[config.mk]
export PLATFORM = ihp-sg13g2
export DESIGN_NAME = mem_access_ctrl_flat
export DESIGN_NICKNAME = d
export VERILOG_FILES = /design/src/rtl/mem_access_ctrl_if.sv /design/src/rtl/mem_access_ctrl.sv /design/src/flat_wrapper.sv
export SDC_FILE = /design/constraint.sdc
export NUM_CORES = 1
export LEC_CHECK = 0
export BUFFER_PORTS_ARGS = -buffer_cell sg13g2_buf_2
export CAP_MARGIN = 10
export CORE_ASPECT_RATIO = 0.6
export CORE_UTILIZATION = 35
export DETAILED_ROUTE_END_ITERATION = 12
export GPL_ROUTABILITY_DRIVEN = 0
export HOLD_SLACK_MARGIN = 0.15
export PLACE_DENSITY_LB_ADDON = 0.12
export SYNTH_ARGS = -nofsm -noshare
export SYNTH_HDL_FRONTEND = slang
export SYNTH_SLANG_ARGS = --single-unit
[constraint.sdc]
create_clock -name Clk -period 1.4 [get_ports Clk]
set_clock_uncertainty 0.2 [all_clocks]
set_input_delay 0.07 -clock Clk [delete_from_list [all_inputs] [get_ports Clk]]
set_output_delay 0.07 -clock Clk [all_outputs]
set_load 0.03 [all_outputs]
[src/rtl/mem_access_ctrl_if.sv]
// Bundle of request-side (control unit) and memory-side (memory_unit) signals for mem_access_ctrl.
// slave = the sequencer's view; master = the control unit plus memory model view.
interface mem_access_ctrl_if;
  logic        Start;
  logic        ReadWrite;
  logic [1:0]  Size;
  logic        SignedLoad;
  logic [31:0] Address;
  logic [31:0] WriteData;
  logic        MemEnable;
  logic        MemReadWrite;
  logic [31:0] MemAddress;
  logic [31:0] MemDataIn;
  logic [1:0]  MemWordSelector;
  logic [31:0] MemDataOut;
  logic        MFC;
  logic        Busy;
  logic        Done;
  logic        Fault;
  logic [1:0]  FaultCode;
  logic [31:0] ReadData;

  modport slave (
    input  Start, ReadWrite, Size, SignedLoad, Address, WriteData, MemDataOut, MFC,
    output MemEnable, MemReadWrite, MemAddress, MemDataIn, MemWordSelector,
           Busy, Done, Fault, FaultCode, ReadData
  );

  modport master (
    output Start, ReadWrite, Size, SignedLoad, Address, WriteData, MemDataOut, MFC,
    input  MemEnable, MemReadWrite, MemAddress, MemDataIn, MemWordSelector,
           Busy, Done, Fault, FaultCode, ReadData
  );
endinterface

[src/rtl/mem_access_ctrl.sv]
// Load/store sequencer in front of memory_unit: MFC handshake, alignment and timeout faults, load extension.
// Define MEM_CTRL_MFC_SYNC_EN to pass MFC through a 2-flop synchronizer before use.
module mem_access_ctrl #(
  parameter int TIMEOUT_CYCLES = 64,
  parameter int CNT_W          = 16
) (
  input  logic Clk,
  input  logic Reset,
  mem_access_ctrl_if.slave bus
);
  typedef enum logic [1:0] {IDLE, WAIT_MFC, DONE} state_t;

  state_t      state_q, state_d;
  logic        rw_q, rw_d;
  logic [1:0]  size_q, size_d;
  logic        sgn_q, sgn_d;
  logic [31:0] addr_q, addr_d;
  logic [31:0] wdata_q, wdata_d;
  logic [CNT_W-1:0] cnt_q, cnt_d;
  logic        fault_q, fault_d;
  logic [1:0]  code_q, code_d;
  logic [31:0] rdata_q, rdata_d;
  logic        mfc;
  logic        misaligned;
  logic [31:0] load_ext;

`ifdef MEM_CTRL_MFC_SYNC_EN
  logic [1:0] mfc_sync_q;
  always_ff @(posedge Clk) begin
    if (Reset) mfc_sync_q <= 2'b00;
    else       mfc_sync_q <= {mfc_sync_q[0], bus.MFC};
  end
  assign mfc = mfc_sync_q[1];
`else
  assign mfc = bus.MFC;
`endif

  assign misaligned = ((bus.Size == 2'b01) && bus.Address[0]) ||
                      (bus.Size[1] && (bus.Address[1:0] != 2'b00));

  always_comb begin
    case (size_q)
      2'b00:   load_ext = {{24{sgn_q & bus.MemDataOut[7]}}, bus.MemDataOut[7:0]};
      2'b01:   load_ext = {{16{sgn_q & bus.MemDataOut[15]}}, bus.MemDataOut[15:0]};
      default: load_ext = bus.MemDataOut;
    endcase
  end

  always_ff @(posedge Clk) begin
    if (Reset) begin
      state_q <= IDLE;
      rw_q    <= 1'b0;
      size_q  <= 2'b00;
      sgn_q   <= 1'b0;
      addr_q  <= 32'h0;
      wdata_q <= 32'h0;
      cnt_q   <= '0;
      fault_q <= 1'b0;
      code_q  <= 2'b00;
      rdata_q <= 32'h0;
    end else begin
      state_q <= state_d;
      rw_q    <= rw_d;
      size_q  <= size_d;
      sgn_q   <= sgn_d;
      addr_q  <= addr_d;
      wdata_q <= wdata_d;
      cnt_q   <= cnt_d;
      fault_q <= fault_d;
      code_q  <= code_d;
      rdata_q <= rdata_d;
    end
  end

  always_comb begin
    state_d = state_q;
    rw_d    = rw_q;
    size_d  = size_q;
    sgn_d   = sgn_q;
    addr_d  = addr_q;
    wdata_d = wdata_q;
    cnt_d   = cnt_q;
    fault_d = fault_q;
    code_d  = code_q;
    rdata_d = rdata_q;
    case (state_q)
      IDLE: begin
        if (bus.Start) begin
          rw_d    = bus.ReadWrite;
          size_d  = bus.Size;
          sgn_d   = bus.SignedLoad;
          addr_d  = bus.Address;
          wdata_d = bus.WriteData;
          if (misaligned) begin
            state_d = DONE;
            fault_d = 1'b1;
            code_d  = 2'b01;
          end else begin
            state_d = WAIT_MFC;
            cnt_d   = '0;
            fault_d = 1'b0;
            code_d  = 2'b00;
          end
        end
      end
      WAIT_MFC: begin
        // MFC is checked first so that it wins over a coincident timeout
        if (mfc) begin
          if (rw_q) rdata_d = load_ext;
          state_d = DONE;
        end else if (cnt_q == CNT_W'(TIMEOUT_CYCLES - 1)) begin
          state_d = DONE;
          fault_d = 1'b1;
          code_d  = 2'b10;
        end else begin
          cnt_d = cnt_q + CNT_W'(1);
        end
      end
      DONE:    state_d = IDLE;
      default: state_d = IDLE;
    endcase
  end

  assign bus.MemEnable       = (state_q == WAIT_MFC);
  assign bus.MemReadWrite    = rw_q;
  assign bus.MemAddress      = addr_q;
  assign bus.MemDataIn       = wdata_q;
  assign bus.MemWordSelector = size_q[1] ? 2'b10 : size_q;
  assign bus.Busy            = (state_q != IDLE);
  assign bus.Done            = (state_q == DONE);
  assign bus.Fault           = fault_q;
  assign bus.FaultCode       = code_q;
  assign bus.ReadData        = rdata_q;
endmodule

[src/flat_wrapper.sv]
// flat-port wrapper written by rule: the top's interface ports become plain ports
module mem_access_ctrl_flat 
#(
  parameter int TIMEOUT_CYCLES = 64,
  parameter int CNT_W          = 16
)
  (Clk, Reset, bus_Start, bus_ReadWrite, bus_Size, bus_SignedLoad, bus_Address, bus_WriteData, bus_MemDataOut, bus_MFC, bus_MemEnable, bus_MemReadWrite, bus_MemAddress, bus_MemDataIn, bus_MemWordSelector, bus_Busy, bus_Done, bus_Fault, bus_FaultCode, bus_ReadData);
  mem_access_ctrl_if bus_i ();
  input  logic Clk;
  input  logic Reset;
  input wire logic [$bits(bus_i.Start)-1:0] bus_Start;
  input wire logic [$bits(bus_i.ReadWrite)-1:0] bus_ReadWrite;
  input wire logic [$bits(bus_i.Size)-1:0] bus_Size;
  input wire logic [$bits(bus_i.SignedLoad)-1:0] bus_SignedLoad;
  input wire logic [$bits(bus_i.Address)-1:0] bus_Address;
  input wire logic [$bits(bus_i.WriteData)-1:0] bus_WriteData;
  input wire logic [$bits(bus_i.MemDataOut)-1:0] bus_MemDataOut;
  input wire logic [$bits(bus_i.MFC)-1:0] bus_MFC;
  output wire logic [$bits(bus_i.MemEnable)-1:0] bus_MemEnable;
  output wire logic [$bits(bus_i.MemReadWrite)-1:0] bus_MemReadWrite;
  output wire logic [$bits(bus_i.MemAddress)-1:0] bus_MemAddress;
  output wire logic [$bits(bus_i.MemDataIn)-1:0] bus_MemDataIn;
  output wire logic [$bits(bus_i.MemWordSelector)-1:0] bus_MemWordSelector;
  output wire logic [$bits(bus_i.Busy)-1:0] bus_Busy;
  output wire logic [$bits(bus_i.Done)-1:0] bus_Done;
  output wire logic [$bits(bus_i.Fault)-1:0] bus_Fault;
  output wire logic [$bits(bus_i.FaultCode)-1:0] bus_FaultCode;
  output wire logic [$bits(bus_i.ReadData)-1:0] bus_ReadData;
  assign bus_i.Start = bus_Start;
  assign bus_i.ReadWrite = bus_ReadWrite;
  assign bus_i.Size = bus_Size;
  assign bus_i.SignedLoad = bus_SignedLoad;
  assign bus_i.Address = bus_Address;
  assign bus_i.WriteData = bus_WriteData;
  assign bus_i.MemDataOut = bus_MemDataOut;
  assign bus_i.MFC = bus_MFC;
  assign bus_MemEnable = bus_i.MemEnable;
  assign bus_MemReadWrite = bus_i.MemReadWrite;
  assign bus_MemAddress = bus_i.MemAddress;
  assign bus_MemDataIn = bus_i.MemDataIn;
  assign bus_MemWordSelector = bus_i.MemWordSelector;
  assign bus_Busy = bus_i.Busy;
  assign bus_Done = bus_i.Done;
  assign bus_Fault = bus_i.Fault;
  assign bus_FaultCode = bus_i.FaultCode;
  assign bus_ReadData = bus_i.ReadData;
  mem_access_ctrl #(.TIMEOUT_CYCLES(TIMEOUT_CYCLES), .CNT_W(CNT_W)) u_core (.Clk(Clk), .Reset(Reset), .bus(bus_i));
endmodule
==> impl_metrics.yaml, run 1 <==
run_status:
  status: "finished with violations"
  violations: "fanout limit"
sta:
  slew_viol_final: 0
  clock.fmax_ghz: 0.7275
  finalCriticalPeriod_ns: 1.375
  worstMarginPinSlew_ns: 0.2055
  setup_tns_ns: 0
  hold_viol_final: 0
  period_share: 0.9818
  setup_viol: 0
  holdWs_ns: 0.1097
  drv_fanout: 1
  maxSlewHeadroom: 0.9180
power_and_ir_drop:
  leakage_nw: 740.1
  vdd_drop_max_mv: 14.57
  power_density_mw_per_mm2: 567.8
  power_w: 0.01093
setup_path:
  slowest_delay_ns: 0.23
  startpoint_type: "flip-flop"
  crit_path_frequent_cell: "buf_1"
  cp.arrival_ns: 1.41
  required_ns: 1.44
  path_max_fanout: 6
  critPathSlowestCell: "and4_2"
  end_kind: "flip-flop"
  critical_path_class: "flip-flop to flip-flop"
  path_cells: "buf_1 > and4_2 > nand3_1 > or2_1 > buf_1 > o21ai_1 > a21oi_1"
cts:
  cts-buffers-inserted: 49
  cts_tree: "built"
  h-tree-depth: 5
  clk_pin_slew_ns: 0.03
  cts_root_buf: "buf_8"
  cts.sinks: 121
  cts_buffer_depth: 3
  clkLatencyLatePin_ns: 0.36
global_routing:
  grt_max_degree: 17
  globalRouteTotalUtil: 0.09125
  grt_pass1_wl_um: 44900
  overflow: 0
  grt_pass1_vias: 6320
  antenna_found_initial: 0
layout:
  antenna_cells: 0
  final_nets: 1398
  drive_above_1_share: 0.2379
  syn_to_final_growth_pct: 92.84
detailed_routing:
  drc: 0
  detail_route.wl_per_cell_um: 24.52
  wirelength_um: 31850
  via_per_inst: 5.019
  vias: 6520
  detail-route-antenna-nets: 0
  dr.pass1.iters: 4
  first_iter_violations: 313
floorplanning:
  start_util: 0.3574
  ioPinCount: 209
  die_h_um: 165.8
  rows: 34
  nWellTaps: 0
  dieArea_mm2: 0.04197
  dieWidth_um: 253.1
  core-area_mm2: 0.02795
worst_hold_path:
  hold_path_class: "flip-flop to flip-flop"
place:
  dp_hpwl_um: 20490
  portBuffers: 208
logic_synthesis:
  ys_seq_elements: 121
  yosysSeqAreaShare: 0.5936
  yosysWarnings: 1
  syn_area_per_cell_um2: 16.98
  syn_inst: 588
  syn_area_mm2: 0.009986
  ys_types: 33
run:
  drv_cap: 0
## per-layer routing
| metal | wire [µm] | GRT usage |
|---|---|---|
| Metal2 | 18800 | 0.2505 |
| Metal3 | 11970 | 0.1280 |
| Metal4 | 1072 | 0.0002065 |
| Metal5 | 0 | 0 |
## critical path: cells and delay by family, from the launching register on
kind | cells | cell delay (ns)
DFF | 1 | 0.18
AOI/OAI and AO/OA | 2 | 0.18
buffers and inverters | 2 | 0.16
and+or+nand+nor | 3 | 0.53
## cell usage after synthesis (all sizes together)
| cell | n | area share |
|---|---|---|
| a22oi | 2 | 0.0022 |
| nor2b | 3 | 0.0035 |
| buf | 49 | 0.044 |
| or2 | 4 | 0.0036 |
| and3 | 1 | 0.0013 |
| or3 | 10 | 0.014 |
| a221oi | 25 | 0.036 |
| nor3 | 3 | 0.0027 |
| nand3b | 1 | 0.0013 |
| dfrbpq | 121 | 0.59 |
| a21o | 1 | 0.0013 |
| nor4 | 3 | 0.0044 |
| nand2 | 186 | 0.14 |
| nor2 | 10 | 0.0073 |
| tiehi | 1 | 0.00073 |
| o21ai | 11 | 0.010 |
| nand3 | 8 | 0.0073 |
| nand4 | 5 | 0.0055 |
| nand2b | 3 | 0.0027 |
| xnor2 | 5 | 0.0073 |
| and4 | 4 | 0.0058 |
| and2 | 6 | 0.0055 |
| inv | 31 | 0.017 |
| a21oi | 95 | 0.087 |
## where the power goes
group | internal (W) | switching [W]
sequential | 0.00487 | 0.0000516
combinational | 0.000702 | 0.000561
clock | 0.00339 | 0.00136
## what timing repair did
| item | in CTS | in global routing |
|---|---|---|
| hold buffers | 202 | 76 |
| pin swaps | 0 | 10 |
| resized for setup | 2 | 16 |
| setup endpoints to repair | 7 | 48 |
| setup buffers | 0 | 15 |
| endpoints found under the hold margin | 121 | 120 |
| cloned | 0 | 0 |
## layout by cell type (no fill, tap or decap), drive strengths merged
cell type	count
a21o	1
a21oi	95
and2	6
nand4	5
or2	4
inv	38
xnor2	5
nor3	3
nand2	186
nor2	10
nor2b	3
buf	355
o21ai	11
and3	1
a22oi	2
nor4	3
a221oi	25
nand3b	1
dlygate4sd3	278
nand2b	3
dfrbpq	121
nand3	8
tiehi	121
or3	10
and4	4
## layout make-up
| class | instances | area (µm²) |
|---|---|---|
| repair buffers | 584 | 7272 |
| tie cells | 121 | 878.2 |
| inverters | 31 | 170.6 |
| clock buffers | 49 | 1504 |
| clock inverters | 7 | 38.10 |
| fillers | 1286 | 8687 |
| flip-flops and latches | 121 | 5931 |
| multi-input cells | 386 | 3464 |
## per-stage QoR
step	std cells	worst slack, ns	utilization	area (µm²)
final	1299	0.02542	0.6891	19260
after detailed placement	950	-0.01001	0.4658	13020
after floorplan	708	0.03716	-	10860
after global routing	1299	-0.03165	0.6891	19260
after CTS	1208	0.01238	0.6395	17870
after global placement	950	0.05399	0.4658	13020
## registers in the layout, summed over array words and instances, names as in the netlist
name	cells
u_core.bus.Fault	1
u_core.bus.MemReadWrite	1
u_core.sgn_q	1
u_core.cnt_q	16
u_core.bus.MemDataIn	32
u_core.bus.MemAddress	32
u_core.size_q	2
u_core.bus.ReadData	32
u_core.state_q	2
u_core.bus.FaultCode	2
## final timing paths
| kind | to | cells past startpoint | slack, ns | start |
|---|---|---|---|---|
| max reg2reg | u_core.cnt_q[7] | 7 | 0.03 | u_core.cnt_q[1] |
| min reg2reg | u_core.bus.ReadData[0] | 2 | 0.11 | u_core.bus.ReadData[0] |
| min | u_core.bus.ReadData[0] | 2 | 0.11 | u_core.bus.ReadData[0] |
| max | u_core.cnt_q[7] | 7 | 0.03 | u_core.cnt_q[1] |
## cell families (layout without fill, tap and decap cells)
logic type | Yosys count | count (layout) | synth area share
xor gates and xnor gates | 5 | 5 | 0.007267
and+or+nand+nor | 247 | 247 | 0.2000
DFF | 121 | 121 | 0.5936
AOI/OAI and AO/OA | 134 | 134 | 0.1372
other | 1 | 121 | 0.0007267
buffers and inverters | 80 | 671 | 0.06123
(Power assumes the default switching activity.)
==> run 2, diff against run 1 <==
CORE_MARGIN = 20   (was not set)
==> run 2 against run 1 <==
Net effect:
- the run still ends with fanout limit unresolved
- total power increased by 0.29%
- setup slack got worse by 0.0034 ns
- sequential share of layout area is 0.13 points higher
- critical path type unchanged
- largest cell class unchanged
- largest power group unchanged
==> impl_metrics.yaml, run 2 (synthesized netlist as in run 1, its figures left out) <==
global_routing:
  grt_max_degree: 17
  grt_pass1_vias: 6517
  globalRouteTotalUtil: 0.09411
  overflow: 0
  antenna_found_initial: 0
  grt_pass1_wl_um: 47310
cts:
  h-tree-depth: 5
  cts_root_buf: "buf_8"
  cts-buffers-inserted: 49
  cts_buffer_depth: 3
  clk_pin_slew_ns: 0.02
  cts.sinks: 121
  clkLatencyLatePin_ns: 0.36
  cts_tree: "built"
power_and_ir_drop:
  power_w: 0.01097
  vdd_drop_max_mv: 10.47
  leakage_nw: 707.0
  power_density_mw_per_mm2: 571.6
sta:
  setup_tns_ns: 0
  setup_viol: 0
  drv_fanout: 1
  slew_viol_final: 0
  period_share: 0.9842
  finalCriticalPeriod_ns: 1.378
  worstMarginPinSlew_ns: 0.2039
  clock.fmax_ghz: 0.7257
  hold_viol_final: 0
  maxSlewHeadroom: 0.9187
floorplanning:
  ioPinCount: 209
  dieArea_mm2: 0.04409
  nWellTaps: 0
  start_util: 0.3682
  rows: 33
  die_h_um: 170.8
  dieWidth_um: 258.1
  core-area_mm2: 0.02712
setup_path:
  cp.arrival_ns: 1.40
  path_max_fanout: 8
  r2r_start: "u_core.state_q[1]"
  end_kind: "flip-flop"
  cp-endpoint: "u_core.bus.MemDataIn[13]"
  path_delay_family: "buffers and inverters"
  slowest_delay_ns: 0.22
  reg2reg_to: "u_core.bus.MemDataIn[13]"
  rrSetupSlack_ns: 0.02
  startpoint_type: "flip-flop"
  critical_path_depth: 6
  required_ns: 1.43
  critPathSlowestCell: "dfrbpq_1"
  path_cells: "inv_1 > and2_2 > buf_8 > buf_1 > nand2_1 > a21oi_1"
  critical_path_class: "flip-flop to flip-flop"
  path_buf_inv: 3
  ff2ff_path_depth: 6
  cp-startpoint: "u_core.state_q[1]"
layout:
  final_cell_mix: "278 x dlygate4sd3_1, 229 x buf_2, 185 x nand2_1"
  syn_to_final_growth_pct: 92.12
  drive_above_1_share: 0.2357
  antenna_cells: 0
  nFillCells: 1153
  layout_commonest_cell: "dlygate4sd3_1"
  final_nets: 1389
detailed_routing:
  wl_metal2_um: 19620
  vias: 6616
  first_iter_violations: 311
  via_per_inst: 5.129
  drc: 0
  dr_wl_metal3_um: 13100
  dr.pass1.iters: 4
  metal4_length_um: 1367
  detail-route-antenna-nets: 0
  wirelength_um: 34090
  detail_route.wl_per_cell_um: 26.42
run_status:
  violations: "fanout limit"
  status: "finished with violations"
place:
  portBuffers: 208
  dp_hpwl_um: 21180
worst_hold_path:
  hold_path_class: "flip-flop to flip-flop"
run:
  drv_cap: 0
==> run 2: metal layers <==
metal / global-route usage / vias to the layer above / share of wire
Metal2: 0.2572 / 3083 / 0.58
Metal4: 0.002709 / 0 / 0.040
Metal1: - / 3343 / -
Metal5: 0 / - / 0
Metal3: 0.1314 / 190 / 0.38
==> run 2: worst min path at each step <==
| stage | start | to | slack [ns] | cells after the start |
|---|---|---|---|---|
| final | u_core.bus.MemAddress[25] | u_core.bus.MemAddress[25] | 0.11 | 2 |
| after global placement | bus_WriteData[28] | u_core.bus.MemDataIn[28] | 0.04 | 3 |
| after detailed placement | bus_WriteData[3] | u_core.bus.MemDataIn[3] | 0.04 | 3 |
| after CTS | Reset | u_core.bus.ReadData[22] | -0.17 | 3 |
| after global routing | u_core.bus.MemDataIn[18] | u_core.bus.MemDataIn[18] | 0.15 | 2 |
| after floorplan | bus_Address[0] | u_core.bus.MemAddress[0] | -0.02 | 2 |
==> run 2: per-stage QoR <==
stage | cells | hold slack [ns] | worst slack, ns | utilization | area, µm²
floorplan | 708 | -0.02424 | 0.03716 | - | 10860
detailed placement | 952 | 0.04481 | -0.07495 | 0.4794 | 13000
finish | 1290 | 0.1132 | 0.02206 | 0.7073 | 19190
global route | 1290 | 0.1477 | -0.05654 | 0.7073 | 19190
CTS | 1211 | -0.1695 | 0.003756 | 0.6588 | 17870
global placement | 952 | 0.04114 | -0.07099 | 0.4794 | 13000
==> run 2: where the power goes <==
| group | switching (W) | total [W] | internal (W) |
|---|---|---|---|
| combinational | 0.000570 | 0.00126 | 0.000693 |
| sequential | 0.0000555 | 0.00492 | 0.00487 |
| clock | 0.00138 | 0.00478 | 0.00339 |
| total | 0.00201 | 0.0110 | 0.00896 |
==> run 2: final cells by class <==
type | count | area [µm²] | area share
Clock buffer | 49 | 1504 | 0.07840
Sequential cell | 121 | 5933 | 0.3092
Clock inverter | 7 | 38.10 | 0.001986
Multi-Input combinational cell | 386 | 3466 | 0.1806
Timing Repair Buffer | 575 | 7198 | 0.3752
Tie cell | 121 | 878.2 | 0.04577
Inverter | 31 | 168.7 | 0.008795
==> run 2: worst min-delay path, delay by kind of cell (launching register included) <==
kind               cells  cell delay, ns
and+or+nand+nor        1            0.04
DFF                    1            0.18
AOI/OAI and AO/OA      1            0.06
==> run 2: timing repair <==
action	4_1_cts	5_1_grt
setup buffers	0	4
hold endpoints to repair	121	109
hold buffers	203	75
pin swaps	0	13
resized for setup	1	21
cloned	0	0
endpoints found under the setup margin	8	69
==> run 3, diff against run 2 <==
BUFFER_PORTS_ARGS = -buffer_cell sg13g2_buf_4   (was -buffer_cell sg13g2_buf_2)
==> run 3 against run 2 <==
Net effect:
- the run still ends with fanout limit unresolved
- clock power about the same
- sequential share of layout area decreased by 1.6 points
- die area unchanged
- total power increased by 1.3%
- routed wire length increased by 2.8%
- register-to-register slack improved by 0.02 ns
- count of clock-buffer cells in the layout unchanged
- sequential power about the same
- combinational power increased by 12%
==> impl_metrics.yaml, run 3 (synthesized netlist as in run 1, its figures left out) <==
detailed_routing:
  detail_route.wl_per_cell_um: 27.39
  detail-route-antenna-nets: 0
  drc: 0
  first_iter_violations: 384
  wirelength_um: 35030
  dr.pass1.iters: 4
  via_per_inst: 5.248
  dr_wl_metal3_um: 13050
  wl_metal2_um: 20350
  vias: 6712
  metal4_length_um: 1627
place:
  dp_hpwl_um: 22020
  portBuffers: 208
  post_dp_cell_area_mm2: 0.01419
  dpl.cell_count: 950
global_routing:
  grt_pass1_wl_um: 48160
  grt_pass1_vias: 6632
  globalRouteTotalUtil: 0.09600
  grt_max_degree: 17
  antenna_found_initial: 0
  overflow: 0
layout:
  antenna_cells: 0
  fin_util: 0.7447
  drive_above_1_share: 0.2400
  final_cell_mix: "265 x dlygate4sd3_1, 215 x buf_4, 182 x nand2_1"
  layout_commonest_cell: "dlygate4sd3_1"
  design_area_mm2: 0.02020
  stdcell_count: 1279
  syn_to_final_growth_pct: 102.3
  final_nets: 1378
setup_path:
  cp-startpoint: "bus_Address[1]"
  crit_path_frequent_cell: "dlygate4sd3_1"
  slowest_delay_ns: 0.38
  critical_path_class: "primary input to flip-flop"
  end_kind: "flip-flop"
  path_max_fanout: 2
  startpoint_type: "primary input"
  path_delay_family: "buffers and inverters"
  cp.arrival_ns: 1.42
  r2r_start: "u_core.state_q[0]"
  path_buf_inv: 4
  required_ns: 1.43
  path_cells: "dlygate4sd3_1 > buf_4 > dlygate4sd3_1 > nand2_2 > dlygate4sd3_1 > a21oi_1"
  critPathSlowestCell: "dlygate4sd3_1"
power_and_ir_drop:
  power_w: 0.01111
  vdd_drop_max_mv: 20.01
  leakage_nw: 667.8
  power_density_mw_per_mm2: 549.9
cts:
  cts_tree: "built"
  cts.sinks: 121
  clk_pin_slew_ns: 0.02
  cts_root_buf: "buf_8"
  h-tree-depth: 5
  clkLatencyLatePin_ns: 0.36
  cts-buffers-inserted: 49
  cts_buffer_depth: 3
sta:
  maxSlewHeadroom: 0.9265
  finalCriticalPeriod_ns: 1.388
  worstMarginPinSlew_ns: 0.1842
  slew_viol_final: 0
  clock.fmax_ghz: 0.7204
  hold_viol_final: 0
  period_share: 0.9915
  drv_fanout: 1
  setup_viol: 0
  setup_tns_ns: 0
  rsz0062_at_grt: "true"
worst_hold_path:
  min_from: "u_core.bus.ReadData[22]"
  hold_path_class: "flip-flop to flip-flop"
floorplanning:
  dieWidth_um: 258.1
  core-area_mm2: 0.02712
  rows: 33
  ioPinCount: 209
  die_h_um: 170.8
  start_util: 0.3682
  nWellTaps: 0
  dieArea_mm2: 0.04409
run_status:
  violations: "fanout limit"
  status: "finished with violations"
run:
  drv_cap: 0
-- run 3: cell types whose count changed in the layout (fill, tap and decap cells not counted), sizes merged --
| cell | change |
|---|---|
| buf | +1 |
| dlygate4sd2 | +1 |
| dlygate4sd3 | -13 |
-- run 3: metrics by stage --
stage | setup WS, ns | hold slack [ns]
2_1_floorplan | 0.03716 | -0.02424
3_3_place_gp | -0.05979 | 0.04042
6_report | 0.01191 | 0.1157
3_5_place_dp | -0.1670 | 0.04240
4_1_cts | 0.01382 | -0.3110
5_1_grt | -0.04099 | 0.1429
-- run 3: final cells by class --
type	count	area [µm²]
clock buffer	49	1504
timing repair buffer	564	8201
fill	1096	6926
clock inverter	7	38.10
tie	121	878.2
multi-input combinational	386	3476
sequential	121	5929
inverter	31	170.6
-- run 3: tightest hold or removal path: stages (launching register included) --
cell      delay, ns
dfrbpq_1       0.17
inv_1          0.04
a221oi_1       0.06
-- run 3: per-layer routing --
metal / track usage / up-vias / share of wire
Metal1: - / 3325 / -
Metal2: 0.2595 / 3161 / 0.58
Metal3: 0.1333 / 222 / 0.37
Metal4: 0.006622 / 4 / 0.046
Metal5: 0 / - / 0.00031
-- run 3: what timing repair did --
item                                   CTS  global route
setup buffers                            1             6
setup endpoints to repair               15            39
hold buffers                           203            63
pin swaps                                1             8
cloned                                   0             0
resized for setup                        4            14
endpoints found under the hold margin  121            99
-- run 3: power by group --
part	internal, W	switching, W
registers	0.00487	0.0000640
logic	0.000817	0.000593
clock network	0.00339	0.00137
total	0.00908	0.00203
-- run 3: path summary, 6_finish.rpt --
check	end	cells after the start	slack (ns)
hold / removal	u_core.bus.ReadData[22]	2	0.12
setup reg to reg	u_core.bus.MemAddress[1]	5	0.04
hold reg to reg	u_core.bus.ReadData[22]	2	0.12
setup / recovery	u_core.bus.MemAddress[1]	6	0.01
